## src/rtl/ocr_pkg.sv

```systemverilog
// Shared constants and FSM state type for the frame_mean datapath.
package ocr_pkg;

  localparam int unsigned VAL_W    = 16;
  localparam int unsigned CNT_W    = 8;
  localparam int unsigned RCP_W    = 17;
  localparam int unsigned SUM_W    = 24;
  localparam int unsigned RCP_FRAC = 16;
  localparam int unsigned PROD_W   = SUM_W + RCP_W;

  typedef enum logic [1:0] {StAcc, StLookup, StMul, StDone} frameStateT;

endpackage

```

## src/rtl/seq_mul_24x17.sv

```systemverilog
// Sequential shift-add multiplier: SUM_W x RCP_W unsigned, one multiplier bit per cycle.
module seq_mul_24x17
  import ocr_pkg::*;
(
  input  logic              clk,
  input  logic              rst_n,
  input  logic              start,
  input  logic [SUM_W-1:0]  a,
  input  logic [RCP_W-1:0]  b,
  output logic              done,
  output logic [PROD_W-1:0] product
);

  localparam logic [4:0] LastStep = 5'(RCP_W - 1);

  logic [PROD_W-1:0] mcandQ, mcandD;
  logic [PROD_W-1:0] prodQ, prodD;
  logic [RCP_W-1:0]  mplierQ, mplierD;
  logic [4:0]        stepQ, stepD;
  logic              busyQ, busyD;

  always_comb begin
    mcandD  = mcandQ;
    prodD   = prodQ;
    mplierD = mplierQ;
    stepD   = stepQ;
    busyD   = busyQ;
    if (start) begin
      mcandD  = PROD_W'(a);
      mplierD = b;
      prodD   = '0;
      stepD   = '0;
      busyD   = 1'b1;
    end else if (busyQ) begin
      if (mplierQ[0]) begin
        prodD = prodQ + mcandQ;
      end
      mcandD  = mcandQ << 1;
      mplierD = mplierQ >> 1;
      stepD   = stepQ + 5'd1;
      if (stepQ == LastStep) begin
        busyD = 1'b0;
      end
    end
  end

  always_ff @(posedge clk or negedge rst_n) begin
    if (!rst_n) begin
      mcandQ  <= '0;
      prodQ   <= '0;
      mplierQ <= '0;
      stepQ   <= '0;
      busyQ   <= 1'b0;
    end else begin
      mcandQ  <= mcandD;
      prodQ   <= prodD;
      mplierQ <= mplierD;
      stepQ   <= stepD;
      busyQ   <= busyD;
    end
  end

  // High during the cycle whose closing edge retires the last bit; product is final after it.
  assign done    = busyQ && (stepQ == LastStep);
  assign product = prodQ;

endmodule

```

## src/rtl/frame_mean.sv

```systemverilog
// Frame mean: accumulates samples, multiplies the sum by an external 1/N, presents the mean.
// Define FRAME_MEAN_ROUND_EN to round half up instead of truncating.
module frame_mean
  import ocr_pkg::*;
#(
  parameter int unsigned VAL_W = ocr_pkg::VAL_W,
  parameter int unsigned CNT_W = ocr_pkg::CNT_W,
  parameter int unsigned RCP_W = ocr_pkg::RCP_W
) (
  input  logic             clk,
  input  logic             rst_n,
  input  logic             s_valid,
  output logic             s_ready,
  input  logic [VAL_W-1:0] s_data,
  input  logic             s_last,
  output logic [CNT_W-1:0] rcp_n,
  input  logic [RCP_W-1:0] rcp_val,
  output logic             m_valid,
  input  logic             m_ready,
  output logic [VAL_W-1:0] m_mean,
  output logic             m_empty,
  output logic             m_ovf
);

  frameStateT        stateQ, stateD;
  logic [SUM_W-1:0]  sumQ, sumD;
  logic [CNT_W-1:0]  cntQ, cntD;
  logic              ovfQ, ovfD;
  logic              mulStart, mulDone;
  logic [PROD_W-1:0] product, prodAdj;

  always_comb begin
    stateD   = stateQ;
    sumD     = sumQ;
    cntD     = cntQ;
    ovfD     = ovfQ;
    mulStart = 1'b0;
    unique case (stateQ)
      StAcc: begin
        if (s_valid) begin
          if (&cntQ) begin
            ovfD = 1'b1;
          end else begin
            sumD = sumQ + SUM_W'(s_data);
            cntD = cntQ + CNT_W'(1);
          end
        end
        // s_last closes the frame with or without an accompanying sample.
        if (s_last) begin
          stateD = StLookup;
        end
      end
      StLookup: begin
        if (cntQ == '0) begin
          stateD = StDone;
        end else begin
          mulStart = 1'b1;
          stateD   = StMul;
        end
      end
      StMul: begin
        if (mulDone) begin
          stateD = StDone;
        end
      end
      StDone: begin
        if (m_ready) begin
          stateD = StAcc;
          sumD   = '0;
          cntD   = '0;
          ovfD   = 1'b0;
        end
      end
      default: stateD = StAcc;
    endcase
  end

  always_ff @(posedge clk or negedge rst_n) begin
    if (!rst_n) begin
      stateQ <= StAcc;
      sumQ   <= '0;
      cntQ   <= '0;
      ovfQ   <= 1'b0;
    end else begin
      stateQ <= stateD;
      sumQ   <= sumD;
      cntQ   <= cntD;
      ovfQ   <= ovfD;
    end
  end

  // The multiplier captures rcp_val on the LOOKUP->MUL edge.
  seq_mul_24x17 u_mul (
    .clk     (clk),
    .rst_n   (rst_n),
    .start   (mulStart),
    .a       (sumQ),
    .b       (rcp_val),
    .done    (mulDone),
    .product (product)
  );

`ifdef FRAME_MEAN_ROUND_EN
  assign prodAdj = product + PROD_W'(1 << (RCP_FRAC - 1));
`else
  assign prodAdj = product;
`endif

  assign s_ready = (stateQ == StAcc);
  assign m_valid = (stateQ == StDone);
  assign m_empty = m_valid && (cntQ == '0);
  assign m_ovf   = m_valid && ovfQ;
  assign rcp_n   = cntQ;
  assign m_mean  = (m_valid && !m_empty) ? prodAdj[RCP_FRAC +: VAL_W] : '0;

endmodule

```

## config.mk

```make
export PLATFORM = ihp-sg13g2
export DESIGN_NAME = frame_mean
export DESIGN_NICKNAME = d
export VERILOG_FILES = /design/src/rtl/ocr_pkg.sv /design/src/rtl/seq_mul_24x17.sv /design/src/rtl/frame_mean.sv
export SDC_FILE = /design/constraint.sdc
export NUM_CORES = 1
export LEC_CHECK = 0
export ABC_AREA = 1
export BUFFER_PORTS_ARGS = -buffer_cell sg13g2_buf_2
export CORE_UTILIZATION = 29
export DETAILED_ROUTE_END_ITERATION = 7
export SLEW_MARGIN = 5
export SYNTH_ARGS = -nofsm -noshare
export SYNTH_HDL_FRONTEND = slang
export SYNTH_SLANG_ARGS = --single-unit
```

## constraint.sdc

```tcl
create_clock -name clk -period 2.53 [get_ports clk]
set_input_delay 0.1265 -clock clk [delete_from_list [all_inputs] [get_ports clk]]
set_output_delay 0.1265 -clock clk [all_outputs]
set_load 0.005 [all_outputs]
```

## Word-level counts from Yosys, hierarchy flattened

Cells that the tools add are included.

| word-level totals | value |
|---|---|
| bits in registers | 140 |
| input bits | 38 |
| logic and storage cells | 70 |

| cells by class | value |
|---|---|
| add/sub/neg operators | 4 |
| equal/unequal tests | 10 |
| multiplexer cells | 32 |
| reduce and logical (&&, ||, !) cells | 15 |

Operator list:

| operator | count |
|---|---|
| $mux W41 | 5 |
| $mux W24 | 3 |
| $pmux W24 S2 | 1 |
| $add A41 B41 Y41 | 1 |
| $mux W17 | 2 |
| $add A24 B16 Y24 | 1 |
| $mux W8 | 3 |
| $mux W16 | 1 |
| $pmux W8 S2 | 1 |
| $mux W5 | 2 |
| $mux W1 | 9 |
| $add A8 B1 Y8 const B | 1 |
| $logic_not A8 Y1 | 1 |
| $pmux W2 S4 | 1 |
| $reduce_and A4 Y1 | 2 |
| $reduce_and A8 Y1 | 1 |
| $mux W2 | 3 |
| $ne A2 B1 Y1 const B | 3 |
| $ne A2 B2 Y1 const B | 3 |
| $reduce_bool A2 Y1 | 3 |
| $add A5 B1 Y5 const B | 1 |
| $eq A5 B5 Y1 const B | 1 |
| $eq A2 B2 Y1 const B | 2 |
| $logic_and A1 B1 Y1 | 4 |
| 6 further kinds | 6 |

## Logic depth before layout (Yosys ltp)

Gate-level depths: netlist of run 1.

| logic depth | value |
|---|---|
| depth in word-level cells | 5 |
| mapped depth | 36 |
| mapped depth without buffers | 36 |

## Cells and area by module

A second synthesis of run 1 with hierarchy kept.

| unflattened totals | value |
|---|---|
| cell total of the unflattened synthesis | 1209 |
| area total of the unflattened synthesis | 15561.2 µm² |

Modules (own cells, without submodules):

| module | instances | cells an instance | area an instance (µm²) |
|---|---|---|---|
| seq_mul_24x17 | 1 | 877 | 11351.8 |
| frame_mean | 1 | 332 | 4209.4 |

## Worst setup path after synthesis of run 1

OpenSTA, ideal clock, no wires.

| timing | value |
|---|---|
| path type | flip-flop to flip-flop |
| start point | register sumQ[1] |
| end point | register sumQ[21] |
| data arrival time | 2100 ps |
| setup slack | 311 ps |
| cell stages (with the launch flop) | 26 |
| path buffers | 0 |
| cells stage by stage | dfrbpq_1 -> xor2_1 -> nand2b_2 -> o21ai_1 -> nand2_2 -> o21ai_1 -> and2_2 -> a21oi_2 -> a21oi_2 -> o21ai_1 -> nand2_2 -> nand3_1 -> nand3_1 -> nand3_1 -> nand2b_2 -> nand3_1 -> nand2b_2 -> nand3_1 -> nand2b_2 -> nand3_1 -> a21oi_2 -> nand2_2 -> nor3_2 -> nand3_1 -> nand2_1 -> nor2_1 |

| on the way | value |
|---|---|
| word-level cells in the longest chain between the ends | 4 |

Ends and longest elaborated chain:

| element | line | text |
|---|---|---|
| from (decl) | frame_mean.sv:26 | `logic [SUM_W-1:0] sumQ, sumD;` |
| from (signal assigned) | frame_mean.sv:86 | `sumQ <= sumD;` |
| $add A24 B16 Y24 | frame_mean.sv:44 | `sumD = sumQ + SUM_W'(s_data);` |
| $mux W24 | frame_mean.sv:41 | `if (&cntQ) begin` |
| $mux W24 | frame_mean.sv:40 | `if (s_valid) begin` |
| $pmux W24 S2 | frame_mean.sv:38 | `unique case (stateQ)` |

No other way between the ends. The select of a mux whose other input is x is not followed.
A chain may end at the register's enable or synchronous reset.

## Worst setup path after layout of run 1

| timing | value |
|---|---|
| start point | register sumQ[1] |
| end point | register sumQ[9] |

Same word-level chain as after synthesis.

==> impl_results.md, run 1 <==
* Outcome: finished, violations left
* Failing checks: fanout limit, setup timing
* Most frequent cells in the layout: nand2_1, buf_1, inv_1
* Reg2Reg Setup Slack at -0.18 ns
* Max Buffers Root-to-Sink at 3
* Post-layout nets at around 1300
* YS warnings at 1
* Clock Latency Late Sink at around 0.37 ns
* Fmax at 369.3 MHz
* Synth top area share at 45.76%
* GRT Util Overall at a little under 6%
* Sequential area share after synthesis at 45.76%
* Total grt overflow at 0
* Via Count at 7085
* ANT cells at 0
* RD Place Congestion at 0.4937
* Core area at 44010 um2
* N_taps at 0
* Power share of the clock group at ~28%
* Sink Count at 122
* Routed Metal4 length at 921 um
* Pwr Total at 0.009319 W
* Combinational power share at between 20% and 30%
* Int Power at 0.006591 W
* Mapped cell area at 13060 um2
* Std cell rows at 55
* Post-DP HPWL at 19700 um
* Setup violations, final at 9
* Seq pwr share at 42.0%
* Clock Skew at 0.006516 ns
* Synth area leader: dfrbpq_1
* Avg WL per Cell at 21.41 um
* Synth area leaders: dfrbpq_1, nand2_1, o21ai_1, inv_1, a21oi_1
* Max-fanout violation count at 1
* Reg-to-reg startpoint: sumQ[1]$_DFFE_PN0P_
* IO Port Bufs at 65
* Pin count of the biggest net entering global routing at 17
* Worst-Margin Slew at 0.2816 ns
* Hold Path Class: in -> async
* Antenna viol nets, final at 0
* DRT Pass-1 Iters at 5
* Setup crit start kind: flip-flop
* Synthesis-to-layout area growth at 26.92%
* Slew margin rel. at 88.77%
* Synth unique cells at 27
* Power per cell area at 562.2 nW/um2
* Max Slew Vio Count at 0
* Commonest non-fill, non-tap cell in the layout: nand2_1
* Clock buffer count from CTS at 49
* 1st-iter DRT viols at between 300 and 400
* Levels on crit path at 31
* Reg2reg path depth at 31
* Clock root cell: buf_8
* Share of cells above drive strength 1 at between 10% and 20%
* RSZ-0062 raised after global routing: true
* CP arrival at 2.95 ns
* Crit end category: flip-flop
* Min Tclk post-route at 2.708 ns
* Psw at about 0.0027 W
* Final wirelength at ~27000 um
* Fin. Hold Viols at 0
* CP required at 2.78 ns
* Vias/cell at 5.570
* Die area at 61120 um2
* Synthesized flop and latch total at ~120
* CP delay by family, top: buffers and inverters
* Initial Util at 29.68%
* CP max stage delay at 0.19 ns
* Final routed DRC violation total at 0
* Metal2 Wirelength at 14120 um
* Die width at 247.2 um
* WS Path Type: reg -> reg
* Clk slew on worst S/H paths at 0.03 ns
* CP max stage cell: dfrbpq_2
* Syn_nets at 1042
* Fin worst setup slack at -0.1782 ns
* Mapped Cells at 1004
* Max H-tree Level at 5
* # Max-Cap Violations at 0
* Die Y at between 200 and 250 um
* Sw Ratio at 29.25%
* First-pass GRT wire length at 43500 um
* Crit path top cell by count: buf_1
* Crit Reg-Reg Endpoint: sumQ[9]$_DFFE_PN0P_
* Syn avg cell area at 13.01 um2
* Finished Core Util at 37.67%
* Top-Level Pins at 66
* Maximum VDD drop at 8.420 mV
* Worst path bufs/invs at 16
* Metal3 wire len at 12190 um
* Initial antenna violation count at 0
* CTS tree: done
* Vias in the first global route at 7114
* Static Leak at 1813 nW
* Crit share post-route at 107.0%
* CP Launch Point: sumQ[1]$_DFFE_PN0P_
* DR top layer: Metal4
* Max FO, Critical Path at 3
==> worst max-delay path by stage <==
stage                                                to
after floorplan                    sumQ[21]$_DFFE_PN0P_
after global routing                sumQ[9]$_DFFE_PN0P_
after CTS                 u_mul.product[30]$_DFFE_PN0P_
final                               sumQ[9]$_DFFE_PN0P_
after global placement    u_mul.product[30]$_DFFE_PN0P_
after detailed placement           sumQ[21]$_DFFE_PN0P_
==> repair_timing <==
item                                    in CTS  in global routing
hold endpoints to repair                    16                  0
endpoints found under the setup margin       3                 16
setup buffers                               75                 44
hold buffers                                16                  0
gates resized for setup                      2                 45
pin swaps                                    8                 18
==> layer usage <==
layer / global-route usage (%) / up-vias
Metal4: 0.1993 / 0
Metal2: 14.31 / 3085
Metal1: - / 3821
Metal3: 9.682 / 179
Metal5: 0 / -
==> cell type report <==
cell class	instances	area (um2)
fill	2811	27430
multi-input combinational	696	6156
timing repair buffer	247	2068
clock inverter	6	32.66
clock buffer	49	1504
inverter	152	832.8
sequential	122	5982
==> power groups by stage <==
| stage | Sequential, W | Combinational [W] | Clock, W |
|---|---|---|---|
| final | 0.00391 | 0.00277 | 0.00264 |
| after global routing | 0.00398 | 0.00317 | 0.00277 |
| after CTS | 0.00391 | 0.00264 | 0.00266 |
| after detailed placement | 0.00393 | 0.00243 | 0 |
| after global placement | 0.00392 | 0.00238 | 0 |
| after floorplan | 0.00383 | 0.00180 | 0 |
==> flip-flops by register name, summed over array words and instances (netlist names) <==
name and cells:
sumQ 24, u_mul.product 32, ovfQ 1, stateQ 2
rcp_n 8, u_mul.busyQ 1, u_mul.stepQ 5, u_mul.mcandQ 32
u_mul.mplierQ 17
==> synth_stat cells <==
cell type  number
a21oi_2         3
xor2_1          8
a21oi_1        78
nand2b_2        4
o21ai_1       105
nand2_1       236
and2_1          4
a22oi_1         2
xnor2_1        21
nand2_2        11
nand4_1         2
inv_1         152
or2_1           1
nand2b_1       18
nor2b_1         8
buf_1          34
and2_2          1
nand3b_1        3
nor3_2          2
dfrbpq_1      122
nand3_1        45
nor4_1          2
and3_1          1
nor3_1         39
a221oi_1        1
nor2_1         93
a21o_1          8
==> metrics by stage <==
step / worst slack [ns] / area [um2] / hold slack (ns) / instances / setup TNS, ns
detailed placement: -0.05379 / 13900 / 0.2840 / 1103 / -0.1313
floorplan: 0.3114 / 13060 / 0.2235 / 1004 / 0
CTS: 0.004742 / 16250 / 0.006354 / 1249 / 0
global placement: 0.06896 / 13900 / 0.2795 / 1103 / 0
finish: -0.1782 / 16580 / 0.005175 / 1272 / -0.8095
global route: -0.4171 / 16580 / 0.001741 / 1272 / -3.316
==> cells by family (layout without fill, tap and decap cells) <==
kind of cell	Yosys count	in the layout	synth area share (%)
flip-flops	122	122	45.76
AND/OR/NAND/NOR	470	470	28.69
AO/OA/AOI/OAI	197	197	14.10
XOR/XNOR	29	29	3.223
buffers and inverters	186	454	8.225
(Power assumes the default switching activity.)
==> run 2, diff against run 1 <==
==> constraint.sdc (replaced) <==
create_clock -name clk -period 2.4 [get_ports clk]
set_input_delay 0.12 -clock clk [delete_from_list [all_inputs] [get_ports clk]]
set_output_delay 0.12 -clock clk [all_outputs]
set_load 0.005 [all_outputs]
==> impl_results.md, run 2 (synthesized netlist as in run 1, its figures left out) <==
* Power share of the clock group at ~28%
* Clk slew on worst S/H paths at 0.02 ns
* Post-layout nets at approximately 1400
* Avg WL per Cell at around 23 um
* Fin. Hold Viols at 0
* Hold Path Class: in -> reg
* RSZ-0062 raised after global routing: true
* Slew margin rel. at around 87%
* Via Count at 7519
* Die Y at 247.2 um
* Max FO, Critical Path at 3
* Share of cells above drive strength 1 at 16.01%
* ANT cells at 0
* Die area at 61120 um2
* Top-Level Pins at 66
* Setup violations, final at 12
* DRT Pass-1 Iters at 4
* Initial Util at between 20% and 30%
* Initial antenna violation count at 0
* Combinational power share at 31.5%
* Place WS at -0.06083 ns
* 1st-iter DRT viols at 328
* Core area at around 44000 um2
* Final wirelength at 30380 um
* Seq pwr share at 40.9%
* Crit Reg-Reg Endpoint: sumQ[23]$_DFFE_PN0P_
* Clock buffer count from CTS at just under 50
* WS Path Type: reg -> reg
* Setup TNS at -3.159 ns
* Crit share post-route at 117.9%
* Vias in the first global route at 7650
* Final routed DRC violation total at 0
* Most frequent cells in the layout: buf_1, nand2_1, inv_1
* Hold_sp: rcp_val[11]
* Max H-tree Level at 5
* Fin worst setup slack at -0.4308 ns
* CP required at 2.64 ns
* # Max-Cap Violations at 0
* Clock root cell: buf_8
* Sink Count at 122
* Outcome: finished, violations left
* Worst-Margin Slew at 0.3286 ns
* Setup crit start kind: flip-flop
* Vias/cell at approximately 5.6
* Synthesis-to-layout area growth at 31.93%
* Crit end category: flip-flop
* First-pass GRT wire length at 48880 um
* RD Place Congestion at 0.4952
* IO Port Bufs at 65
* GRT Util Overall at 6.811%
* Commonest non-fill, non-tap cell in the layout: buf_1
* Min Tclk post-route at 2.831 ns
* Fill cells at 2782
* WHS Endpoint: u_mul.mplierQ[11]$_DFFE_PN0P_
* CP arrival at 3.07 ns
* Max Slew Vio Count at 0
* Power per cell area at 585.0 nW/um2
* Static Leak at 1778 nW
* CTS tree: done
* Die width at about 250 um
* Reg2Reg Setup Slack at -0.43 ns
* Clock Latency Late Sink at 0.37 ns
* Hold Path Cell Cnt at 3
* Max Buffers Root-to-Sink at 3
* Total grt overflow at 0
* Psw at ~0.003 W
* N_taps at 0
* Post-DP HPWL at 19920 um
* Sw Ratio at between 20% and 30%
* Failing checks: fanout limit, setup timing
* Clock Skew at 0.008364 ns
* Maximum VDD drop at between 10 and 15 mV
* Max-fanout violation count at 1
* Reg2reg path depth at 26
* Pin count of the biggest net entering global routing at 17
* Fmax at approximately 350 MHz
* Int Power at 0.007066 W
* Std cell rows at 55
* Reg-to-reg startpoint: sumQ[1]$_DFFE_PN0P_
* Antenna viol nets, final at 0
-- run 2: changes by cell type in the layout (fill, tap and decap cells not counted), moves of 2 or more --
cell / before / now
buf_1: 159 / 216
buf_2: 72 / 80
buf_4: 0 / 3
buf_8: 33 / 35
nand2_1: 204 / 188
nand2_2: 43 / 59
-- run 2: worst max-delay path, stage by stage (launching register included) --
cell	delay, ns
dfrbpq_2	0.19
xor2_1	0.17
nand2b_2	0.08
o21ai_1	0.10
buf_1	0.13
nand2_2	0.06
o21ai_1	0.08
and2_2	0.16
a21oi_2	0.04
a21oi_2	0.09
o21ai_1	0.10
nand2_2	0.06
nand3_1	0.10
nand3_1	0.07
nand3_1	0.11
nand2b_2	0.04
nand3_1	0.11
nand2b_2	0.05
nand3_1	0.11
nand2b_2	0.06
nand3_1	0.16
nand2_1	0.09
nand3b_1	0.13
nor2_2	0.11
nand2_2	0.08
o21ai_1	0.15
a21oi_1	0.06
-- run 2: power groups by stage --
stage | Sequential, W | Clock, W | Combinational [W]
6_report | 0.00412 | 0.00278 | 0.00318
5_1_grt | 0.00418 | 0.00292 | 0.00361
4_1_cts | 0.00412 | 0.00280 | 0.00305
3_5_place_dp | 0.00413 | 0 | 0.00266
3_3_place_gp | 0.00411 | 0 | 0.00260
2_1_floorplan | 0.00404 | 0 | 0.00190
-- run 2: worst max path at each step --
stage	start	end	slack (ns)	depth (start not counted)
2_1_floorplan	sumQ[1]$_DFFE_PN0P_	sumQ[21]$_DFFE_PN0P_	0.18	25
3_3_place_gp	s_data[1]	sumQ[21]$_DFFE_PN0P_	0.03	26
3_5_place_dp	s_data[1]	sumQ[23]$_DFFE_PN0P_	-0.06	26
4_1_cts	sumQ[1]$_DFFE_PN0P_	sumQ[21]$_DFFE_PN0P_	-0.07	25
5_1_grt	sumQ[1]$_DFFE_PN0P_	sumQ[23]$_DFFE_PN0P_	-0.65	26
6_report	sumQ[1]$_DFFE_PN0P_	sumQ[23]$_DFFE_PN0P_	-0.43	26
-- run 2: metal layers --
layer	wire [um]	vias up	global-route usage, %
Metal1	-	3949	-
Metal2	15680	3326	16.64
Metal3	12740	238	10.33
Metal4	1953	6	1.046
Metal5	6	-	0
-- run 2: cell type report --
class	count	area (um2)	share of cell area, %
multi-input combinational	696	6218	36.09
inverter	152	831.0	4.823
clock inverter	6	32.66	0.1896
timing repair buffer	318	2662	15.45
clock buffer	49	1504	8.730
sequential	122	5982	34.72
-- run 2: through the flow --
stage	area [um2]	hold slack [ns]	cells	utilization [%]	total power, W
2_1_floorplan	13060	0.2170	1004	-	0.005933
3_3_place_gp	14200	0.2797	1139	32.27	0.006719
3_5_place_dp	14200	0.2844	1139	32.27	0.006795
4_1_cts	17200	0.004828	1372	39.09	0.009963
5_1_grt	17230	0.001234	1343	39.15	0.01072
6_report	17230	0.02469	1343	39.15	0.01008
-- run 2: repair_timing --
item,4_1_cts,5_1_grt
hold buffers,17,0
endpoints found under the setup margin,6,22
pin swaps,9,16
resized for setup,5,67
hold endpoints to repair,17,0
setup buffers,161,24
==> run 3, diff against run 2 <==
--- a/config.mk
+++ b/config.mk
@@ -9,6 +9,7 @@
 export BUFFER_PORTS_ARGS = -buffer_cell sg13g2_buf_2
 export CORE_UTILIZATION = 29
 export DETAILED_ROUTE_END_ITERATION = 7
+export RECOVER_POWER = 100
 export SLEW_MARGIN = 5
 export SYNTH_ARGS = -nofsm -noshare
 export SYNTH_HDL_FRONTEND = slang
==> impl_results.md, run 3 (synthesized netlist as in run 1, its figures left out) <==
* Fin worst setup slack at -0.4427 ns
* Clock root cell: buf_8
* Clk slew on worst S/H paths at 0.02 ns
* Crit path top cell by count: nand3_1
* Fmax at 351.8 MHz
* Pwr Total at 0.01007 W
* Placed Instance Area at between 10000 and 15000 um2
* Max Buffers Root-to-Sink at 3
* Antenna viol nets, final at 0
* CTS tree: done
* # Max-Cap Violations at 0
* Pin count of the biggest net entering global routing at 17
* Fin. Hold Viols at 0
* ANT cells at 0
* Crit end category: flip-flop
* Final routed DRC violation total at 0
* Synthesis-to-layout area growth at 31.56%
* Die width at 247.2 um
* Power per cell area at between 500 and 600 nW/um2
* Static Leak at 1778 nW
* Hold Path Class: in -> reg
* Failing checks: fanout limit, setup timing
* RSZ-0062 raised after global routing: true
* Die area at 61120 um2
* N_taps at 0
* Commonest non-fill, non-tap cell in the layout: buf_1
* Vias/cell at 5.608
* Avg WL per Cell at around 23 um
* Setup violations, final at 12
* WS Path Type: reg -> reg
* Slew margin rel. at 86.99%
* Max-fanout violation count at 1
* Fill cells at 2791
* Finished Core Util at 39.04%
* Max H-tree Level at 5
* 1st-iter DRT viols at 356
* Share of cells above drive strength 1 at 14.37%
* Crit share post-route at 118.4%
* Clock buffer count from CTS at 49
* Top-Level Pins at between 60 and 70
* Std cell rows at 55
* Final wirelength at 30420 um
* RD Place Congestion at 0.4952
* First-pass GRT wire length at 48880 um
* Sink Count at between 100 and 150
* CP delay by family, top: simple AND/OR/NAND/NOR gates
* Worst path bufs/invs at 1
* Max FO, Critical Path at 3
* Die Y at approximately 250 um
* CP required at 2.64 ns
* CP arrival at approximately 3 ns
* CP max stage delay at 0.19 ns
* Post-DP HPWL at 19920 um
* Initial antenna violation count at 0
* GRT Util Overall at between 6 and 7%
* Post-layout nets at 1377
* DRT Pass-1 Iters at 4
* Max Slew Vio Count at 0
* Worst-Margin Slew at about 0.33 ns
* Via Count at roughly 7500
* CP max stage cell: dfrbpq_2
* Post-route cell area at between 15000 and 20000 um2
* Vias in the first global route at 7650
* Outcome: finished, violations left
* Clock Latency Late Sink at 0.37 ns
* Min Tclk post-route at 2.843 ns
* Initial Util at 29.68%
* Total grt overflow at 0
* Core area at 44010 um2
* Most frequent cells in the layout: buf_1, nand2_1, inv_1
* Maximum VDD drop at 12.15 mV
* Clock Skew at ~0.0085 ns
* Setup crit start kind: flip-flop
* IO Port Bufs at 65
-- run 3: power breakdown --
part / switching, W / total (W) / internal [W]
logic: 0.00191 / 0.00316 / 0.00125
registers: 0.000303 / 0.00412 / 0.00382
clock network: 0.000800 / 0.00278 / 0.00198
total: 0.00302 / 0.0101 / 0.00705
-- run 3: final timing paths --
kind	start	endpoint	slack, ns	depth (start not counted)
worst max register to register	sumQ[1]$_DFFE_PN0P_	sumQ[23]$_DFFE_PN0P_	-0.44	26
max in group asynchronous	rst_n	u_mul.product[10]$_DFFE_PN0P_	1.48	4
worst min register to register	u_mul.mplierQ[5]$_DFFE_PN0P_	u_mul.mplierQ[5]$_DFFE_PN0P_	0.29	2
worst min-delay path	rcp_val[11]	u_mul.mplierQ[11]$_DFFE_PN0P_	0.03	3
worst max-delay path	sumQ[1]$_DFFE_PN0P_	sumQ[23]$_DFFE_PN0P_	-0.44	26
min in group asynchronous	rst_n	u_mul.mcandQ[21]$_DFFE_PN0P_	0.15	1
-- run 3: layout make-up --
type | count | area (um2) | share of cell area (%)
Timing Repair Buffer | 318 | 2618 | 15.24
Clock inverter | 6 | 32.66 | 0.1901
Sequential cell | 122 | 5982 | 34.82
Multi-Input combinational cell | 696 | 6214 | 36.17
Clock buffer | 49 | 1504 | 8.754
Inverter | 152 | 831.0 | 4.836
-- run 3: timing repair --
item | CTS | global route
hold buffers | 17 | 0
resized for setup | 5 | 67
endpoints found under the setup margin | 6 | 22
hold endpoints to repair | 17 | 0
setup buffers | 161 | 24
pin swaps | 9 | 16
-- run 3: per-layer routing --
layer	vias to the layer above	routed length, um	global-route usage (%)
Metal5	-	12	0
Metal4	8	1893	1.046
Metal3	227	12780	10.33
Metal2	3348	15740	16.64
Metal1	3948	-	-
-- run 3: worst reg2reg max path, stage by stage, from the launching register on --
cell and delay, ns:
dfrbpq_2 0.19, xor2_1 0.18, nand2b_2 0.08, o21ai_1 0.10, buf_1 0.13, nand2_2 0.06, o21ai_1 0.08, and2_2 0.16
a21oi_2 0.04, a21oi_2 0.09, o21ai_1 0.10, nand2_2 0.06, nand3_1 0.10, nand3_1 0.07, nand3_1 0.11, nand2b_2 0.04
nand3_1 0.11, nand2b_2 0.05, nand3_1 0.11, nand2b_2 0.06, nand3_1 0.16, nand2_1 0.09, nand3b_1 0.13, nor2_2 0.12
nand2_2 0.09, o21ai_1 0.15, a21oi_1 0.06
-- run 3: per-stage QoR --
stage / hold WS [ns] / setup slack (ns) / instances / TNS [ns]
2_1_floorplan: 0.2170 / 0.1814 / 1004 / 0
3_3_place_gp: 0.2797 / 0.02741 / 1139 / 0
3_5_place_dp: 0.2844 / -0.06083 / 1139 / -0.1848
4_1_cts: 0.004828 / -0.07059 / 1372 / -0.4178
5_1_grt: 0.001234 / -0.6548 / 1343 / -5.846
6_report: 0.02588 / -0.4427 / 1343 / -3.302
